==> src/rtl/reorder_buffer_core.sv <==
// Reorder buffer: in-order allocation from dispatch, out-of-order completion from
// execute, in-order single-entry retirement with a one-cycle flush on mispredict/exception.
module reorder_buffer_core #(
    parameter int ROB_ENTRIES = 32,
    parameter int IDX_W       = $clog2(ROB_ENTRIES)
) (
    input  logic             clk,
    input  logic             rst_n,
    input  logic             alloc_req,
    input  logic [4:0]       alloc_rd,
    input  logic [31:0]      alloc_pc,
    output logic             alloc_ready,
    output logic [IDX_W-1:0] alloc_idx,
    input  logic             ex_valid,
    input  logic [IDX_W-1:0] rob_entry_idx,
    input  logic [31:0]      ex_val,
    input  logic             br_mispred,
    input  logic             exception,
    output logic             commit_valid,
    output logic [4:0]       commit_rd,
    output logic [31:0]      commit_val,
    output logic [31:0]      commit_pc,
    output logic             commit_mispred,
    output logic             commit_exception,
    output logic             flush
);

    typedef enum logic {
        RUN   = 1'b0,
        FLUSH = 1'b1
    } state_t;

    localparam logic [IDX_W:0] PTR_ONE = {{IDX_W{1'b0}}, 1'b1};

    state_t             state_reg;
    logic [IDX_W:0]     head_reg;
    logic [IDX_W:0]     tail_reg;
    logic [IDX_W:0]     count;
    logic [IDX_W-1:0]   head_idx;
    logic [IDX_W-1:0]   tail_idx;

    logic [ROB_ENTRIES-1:0] busy_reg;
    logic [ROB_ENTRIES-1:0] done_reg;
    logic [ROB_ENTRIES-1:0] mispred_reg;
    logic [ROB_ENTRIES-1:0] exc_reg;

    logic [4:0]  rd_mem  [ROB_ENTRIES];
    logic [31:0] pc_mem  [ROB_ENTRIES];
    logic [31:0] val_mem [ROB_ENTRIES];

    logic alloc_fire;
    logic complete_fire;
    logic commit_fire;
    logic flush_fire;

    assign head_idx = head_reg[IDX_W-1:0];
    assign tail_idx = tail_reg[IDX_W-1:0];
    assign count    = tail_reg - head_reg;

    // count never exceeds ROB_ENTRIES, so its MSB alone means "full"
    assign alloc_ready = (state_reg == RUN) && !count[IDX_W];
    assign alloc_idx   = tail_idx;

    assign commit_valid     = (state_reg == RUN) && busy_reg[head_idx] && done_reg[head_idx];
    assign commit_rd        = rd_mem[head_idx];
    assign commit_val       = val_mem[head_idx];
    assign commit_pc        = pc_mem[head_idx];
    assign commit_mispred   = commit_valid && mispred_reg[head_idx];
    assign commit_exception = commit_valid && exc_reg[head_idx];
    assign flush            = commit_mispred || commit_exception;

    assign flush_fire    = flush;
    assign commit_fire   = commit_valid && !flush;
    assign alloc_fire    = alloc_req && alloc_ready && !flush;
    assign complete_fire = ex_valid && (state_reg == RUN) && busy_reg[rob_entry_idx] && !flush;

    always_ff @(posedge clk) begin
        if (!rst_n) begin
            state_reg <= RUN;
            head_reg  <= '0;
            tail_reg  <= '0;
        end else begin
            case (state_reg)
                RUN: begin
                    if (flush_fire) begin
                        head_reg  <= '0;
                        tail_reg  <= '0;
                        state_reg <= FLUSH;
                    end else begin
                        if (commit_fire) head_reg <= head_reg + PTR_ONE;
                        if (alloc_fire)  tail_reg <= tail_reg + PTR_ONE;
                    end
                end
                FLUSH:   state_reg <= RUN;
                default: state_reg <= RUN;
            endcase
        end
    end

    genvar gi;
    generate
        for (gi = 0; gi < ROB_ENTRIES; gi++) begin : g_entry
            localparam logic [IDX_W-1:0] SLOT = IDX_W'(gi);

            always_ff @(posedge clk) begin
                if (!rst_n) begin
                    busy_reg[gi]    <= 1'b0;
                    done_reg[gi]    <= 1'b0;
                    mispred_reg[gi] <= 1'b0;
                    exc_reg[gi]     <= 1'b0;
                end else if (flush_fire) begin
                    busy_reg[gi] <= 1'b0;
                end else begin
                    if (alloc_fire && (tail_idx == SLOT)) begin
                        busy_reg[gi]    <= 1'b1;
                        done_reg[gi]    <= 1'b0;
                        mispred_reg[gi] <= 1'b0;
                        exc_reg[gi]     <= 1'b0;
                    end
                    if (complete_fire && (rob_entry_idx == SLOT)) begin
                        done_reg[gi]    <= 1'b1;
                        mispred_reg[gi] <= br_mispred;
                        exc_reg[gi]     <= exception;
                    end
                    if (commit_fire && (head_idx == SLOT)) begin
                        busy_reg[gi] <= 1'b0;
                    end
                end
            end
        end
    endgenerate

    // Payload needs no reset: it is only observed alongside a busy, done head entry
    always_ff @(posedge clk) begin
        if (alloc_fire) begin
            rd_mem[tail_idx] <= alloc_rd;
            pc_mem[tail_idx] <= alloc_pc;
        end
        if (complete_fire) begin
            val_mem[rob_entry_idx] <= ex_val;
        end
    end

endmodule

==> config.mk <==
export PLATFORM = ihp-sg13g2
export DESIGN_NAME = reorder_buffer_core
export DESIGN_NICKNAME = d
export VERILOG_FILES = /design/src/rtl/reorder_buffer_core.sv
export SDC_FILE = /design/constraint.sdc
export NUM_CORES = 2
export LEC_CHECK = 0
export BUFFER_PORTS_ARGS = -buffer_cell sg13g2_buf_2
export CAP_MARGIN = 20
export CORE_ASPECT_RATIO = 1.4
export CORE_MARGIN = 18
export CORE_UTILIZATION = 57
export CTS_BUF_LIST = sg13g2_buf_4
export CTS_CLUSTER_SIZE = 5
export DETAILED_ROUTE_END_ITERATION = 10
export PLACE_DENSITY = 0.77
export RECOVER_POWER = 100
export SLEW_MARGIN = 20
export SYNTH_ARGS = -nofsm -noshare
export SYNTH_HDL_FRONTEND = slang
export SYNTH_SLANG_ARGS = --single-unit
export TNS_END_PERCENT = 50
==> constraint.sdc <==
create_clock -name clk -period 5.3 [get_ports clk]
set_input_delay 0.265 -clock clk [delete_from_list [all_inputs] [get_ports clk]]
set_output_delay 0.265 -clock clk [all_outputs]
set_load 0.01 [all_outputs]
; Yosys cells after proc, flatten, opt, wreduce, memory -nomap -nowiden
; Memories as Yosys holds them, arrays and structs flattened. A register that Yosys moved wholly into a read port is not among the register bits.
; Index checks and enable logic that the tools add are counted.
[totals]
in_bits = 80
rom_bits = 0
latchBits = 0
ramBits = 2208
output_inout_bits = 79
ff_bits = 141
wordCells = 602
memories = 3
[op_classes]
bitwise_logic = 3
multipliers = 0
shift = 0
n_mux = 154
addsub = 3
reduce_logical = 213
div = 0
n_eq_ne = 93
order_cmp = 2
[mem_list]
columns = name, words, word_bits, rd, rd_ports_with_merged_regs, write_ports, line_no
row1 = pc_mem, 32, 32, 1, 1, 1, 48  ; logic [31:0] pc_mem [ROB_ENTRIES];
row2 = val_mem, 32, 32, 1, 1, 1, 49  ; logic [31:0] val_mem [ROB_ENTRIES];
row3 = rd_mem, 32, 5, 1, 1, 1, 47  ; logic [4:0] rd_mem [ROB_ENTRIES];
[op_table]
columns = op, count
row1 = $eq A5 B5 Y1 const B, 48
row2 = $mux W1, 138
row3 = $eq A5 B4 Y1 const B, 24
row4 = $logic_and A1 B1 Y1, 107
row5 = $reduce_or A3 Y1, 32
row6 = $reduce_and A2 Y1, 34
row7 = $reduce_bool A2 Y1, 34
row8 = $eq A5 B3 Y1 const B, 12
row9 = $eq A5 B2 Y1 const B, 6
row10 = $mux W5, 6
row11 = $bmux W1 S5, 5
row12 = $mux W6, 4
row13 = $eq A5 B1 Y1 const B, 3
row14 = $logic_not A5 Y1, 3
row15 = $add A6 B1 Y6 const B, 2
row16 = $lt A5 B6 Y1 const B, 2
row17 = $sub A6 B6 Y6, 1
row18 = $not A1 Y1, 3
row19 = $logic_not A1 Y1, 2
row20 = $pmux W1 S2, 1
row21 = $logic_or A1 B1 Y1, 1

; Longest topological paths before layout
[logic_depth]
word_depth = 12
ltp_mapped = 16
depth_no_buf = 9

; Least setup slack after synthesis
; Ideal clock, no wire load.
[synth_timing]
path_kind = reg-to-reg
startpoint = register head_reg[0]
endpoint = memory pc_mem[17][10]
t_required_ns = 5.178
n_path_buf = 7
t_arrival_ns = 1.791
synth_period_minus_slack_ns = 1.914
slack_ns = 3.386
path_stages_with_launch = 15
cell_sequence = dfrbpq_1 > buf_16 > buf_16 > mux4_1 > mux4_1 > mux2_2 > or2_1 > nand2_2 > buf_8 > buf_16 > buf_8 > and4_1 > buf_8 > buf_8 > mux2_1
[synth_via]
elab_chain_cells = 10
[synth_rtl]
columns = item, line_no
row1 = from (decl), 36  ; logic [IDX_W:0] head_reg;
row2 = from (signal assigned), 90  ; if (commit_fire) head_reg <= head_reg + PTR_ONE;
row3 = $bmux W1 S5, 64  ; assign commit_valid = (state_reg == RUN) && busy_reg[head_idx] && done_reg[head_idx];
row4 = $mux W1 (implied by the code), 64
row5 = $logic_and A1 B1 Y1 (2 in a row), 64
row6 = "$logic_and A1 B1 Y1, on equally long branches", "68, 69"
row7 = $logic_or A1 B1 Y1, 70  ; assign flush = commit_mispred || commit_exception;
row8 = $logic_not A1 Y1, 74  ; assign alloc_fire = alloc_req && alloc_ready && !flush;
row9 = $logic_and A1 B1 Y1 *, 74
row10 = $mux W1 *, 135  ; if (alloc_fire) begin
row11 = $mux W1 (implied by the code) *, 137  ; pc_mem[tail_idx] <= alloc_pc;
row12 = to (decl), 48
; Mark *: on every way between the ends. The rest lies on a longest branch, timed or not. The select of a mux whose other input is x is not followed.

; Final worst setup path
[layout_timing]
startpoint = register head_reg[0]
endpoint = memory val_mem[2][6]
[layout_via]
elab_chain_cells = 10
[layout_rtl]
columns = item, line_no
row1 = $bmux W1 S5, 64
row2 = $mux W1 (implied by the code), 64
row3 = $logic_and A1 B1 Y1 (2 in a row), 64
row4 = "$logic_and A1 B1 Y1, on equally long branches", "68, 69"
row5 = $logic_or A1 B1 Y1 *, 70
row6 = $logic_not A1 Y1 *, 75  ; assign complete_fire = ex_valid && (state_reg == RUN) && busy_reg[rob_entry_idx] && !flush;
row7 = $logic_and A1 B1 Y1 *, 75
row8 = $mux W1 *, 139  ; if (complete_fire) begin
row9 = $mux W1 (implied by the code) *, 140  ; val_mem[rob_entry_idx] <= ex_val;
row10 = to (decl), 49
; Marked as above.

==> reports/metrics.yaml <==
cts_buffers: 609
power_mw: 35.1
cp_num_buf_inv: 8
cts.sinks: 2354
fill_cells: 15700
drc: 0
cts_tree: "done"
synth_area_leaders: "dfrbpq_1, mux2_1, mux4_1"
place_congestion: 0.491
ant_nets: 0
pre_cts_ws_ns: 1.22
crit_arrival_ns: 4.86
rsz0062_at_grt: "no"
grt_first_pass_wirelength_um: 574000
ys_types: 38
slew_violations: 0
ctsResizeCount: 0
taps: 0
final-hold-violation-count: 0
ys_seq_area_frac: 0.569
top_regs: "pc_mem: 1024 flops, val_mem: 1024 flops, rd_mem: 160 flops"
switching_power_mw: 5.31
p_int_mw: 29.7
use_metal2: 0.315
yosys-top-cells-count: "dfrbpq_1, mux2_1, mux4_1, buf_1, buf_8"
netSwitchingFraction: 0.151
num_io_pins: 159
cp_top_family: "buffers and inverters"
dp_hpwl_um: 293000
routed-via-count: 64600
grt_use_metal4: 0.00391
critPathSlowestCell: "nand4_1"
fanout_violations: 9
slowest_delay_ns: 0.81
fmax_mhz: 234
antenna_found_initial: 5
period_needed_ns: 4.26
pwr-share-seq: 0.708
leakage_nw: 9350
holdWs_ns: 0.147
root_buffer: "buf_4"
grt_max_degree: 17
cp-start-kind: "flop"
die_h_um: 741
synth_seq_cells: 2354
crit_fanout: 8
synthToLayoutAreaGrowth_pct: 11.6
clkLatencyLatePin_ns: 0.75
drv_cap: 0
netlist.area_leader.share: 0.569
route.detailed.wl_per_inst_um: 38.9
netlist_area_um2: 203000
htree_levels: 7
tightest_slew_ns: 1.52
status: "finished, violations left"
drive_above_1_share: 0.0735
grt_usage: 0.123
yosys_most_used_dff: "dfrbpq_1"
top_usage_layer: "Metal2"
grt_pass1_vias: 69100
gr-total-overflow: 0
core-area_um2: 354000
synth_cells: 6745
syn-mean-instance-area_um2: 30.0
die_area_um2: 400000
use_metal3: 0.184
period_share: 0.805
violations: "fanout limit"
cellPowerDensity_nw_per_um2: 155
worstPathRequired_ns: 5.89
hold_class: "in2reg"
combPwrFrac: 0.037
drtPass1Iterations: 5
start_util: 0.572
yosys.area.top_type: "dfrbpq_1"
timing.final.ws_setup_ns: 1.04
vias_per_cell: 6.38
ir_drop_mv: 3.06
ys_warn_count: 1
rows: 186
synth_most_common_cell: "dfrbpq_1"
cp_common_cell: "buf_1"
port_buffers: 158
finalSetupTns_ns: 0
die_w_um: 540
crit_path_cell_trace: "buf_1 -> buf_1 -> mux4_1 -> a22oi_1 -> a22oi_1 -> a21o_1 -> nand2_1 -> buf_1 -> buf_1 -> buf_1 -> buf_1 -> nand4_1 -> buf_1 -> buf_1 -> mux2_1"
path_class: "reg2reg"
clkPwrFrac: 0.255
finalNetCount: 10200
setup_violations: 0
path_clk_slew_ns: 0.04
wirelength_um: 394000
finClkSkew_ns: 0.0499
end_kind: "flop"
relSlewSlack: 0.393
clk_path_buf_depth: 4
drtIter0Drc: 3858
==> cell families after synthesis <==
group	count (synthesis)	share of synthesized area
compound gates	163	0.00825
xor+xnor	10	0.000717
buf+inv	904	0.0650
flops	2354	0.569
mux	3015	0.342
other cells	1	0.0000358
simple gates	298	0.0145
==> layout by cell type (no fill, tap or decap), drive strengths merged <==
cell type,synthesis,routed
a21o,2,2
a21oi,44,44
a221oi,29,29
a22oi,12,12
and2,22,22
and3,11,11
and4,11,11
antennanp,0,10
buf,859,1787
dfrbpq,2354,2354
dlygate4sd3,0,89
inv,45,49
mux2,2285,2285
mux4,730,730
nand2,48,48
nand2b,4,4
nand3,10,10
nand3b,2,2
nand4,129,129
nor2,34,34
nor2b,12,12
nor3,10,10
nor4,1,1
o21ai,76,76
or2,2,2
or4,2,2
tiehi,1,2354
xnor2,9,9
xor2,1,1
==> worst register-to-register path: stages (launching register included) <==
cell and delay (ns):
dfrbpq_1 0.34, buf_1 0.30, buf_1 0.33, mux4_1 0.31
a22oi_1 0.10, a22oi_1 0.09, a21o_1 0.19, nand2_1 0.14
buf_1 0.22, buf_1 0.21, buf_1 0.17, buf_1 0.18
nand4_1 0.81, buf_1 0.31, buf_1 0.24, mux2_1 0.18
==> final timing paths <==
path	startpoint	end	slack, ns	cells after the start
hold reg to reg	mispred_reg[28]$_SDFFE_PN0P_	mispred_reg[28]$_SDFFE_PN0P_	0.30	2
setup / recovery	head_reg[0]$_SDFFE_PN0P_	val_mem[2][6]$_DFFE_PP_	1.04	15
hold / removal	ex_val[20]	val_mem[20][20]$_DFFE_PP_	0.15	3
setup reg to reg	head_reg[0]$_SDFFE_PN0P_	val_mem[2][6]$_DFFE_PP_	1.04	15
==> through the flow <==
step | area [um2] | utilization | cells
floorplan | 220000 | - | 9098
global placement | 215000 | 0.608 | 9377
detailed placement | 215000 | 0.608 | 9377
CTS | 226000 | 0.639 | 10100
global route | 226000 | 0.638 | 10100
finish | 226000 | 0.638 | 10100
==> area by class of cell <==
cell class	count	area, um2	share of cell area
Antenna cell	10	54.4	0.000241
Sequential cell	2354	115000	0.510
Clock buffer	649	9420	0.0417
Multi-Input combinational cell	3486	74000	0.327
Clock inverter	4	27.2	0.000120
Tie cell	2354	17100	0.0756
Timing Repair Buffer	1227	9870	0.0437
Inverter	45	249	0.00110
==> power groups by stage <==
stage / combinational [mW] / sequential [mW] / clock, mW
6_report: 1.28 / 24.8 / 8.95
5_1_grt: 1.41 / 24.8 / 9.61
4_1_cts: 1.26 / 24.8 / 8.84
3_5_place_dp: 1.21 / 25.1 / 0
3_3_place_gp: 1.19 / 25.1 / 0
2_1_floorplan: 0.940 / 25.1 / 0
==> per-layer routing <==
metal   up-vias  share of wire  routed length [um]
Metal3     1245           0.41              162000
Metal5        -        0.00075                 295
Metal2    31100           0.56              221000
Metal1    32200              -                   -
Metal4       54          0.028               10900
==> repair_timing <==
| item | 4_1_cts | 5_1_grt |
|---|---|---|
| hold buffers | 78 | 11 |
| hold endpoints to repair | 1435 | 28 |
| setup buffers | 0 | 0 |
No activity file was read; power rests on OpenSTA's default activity.
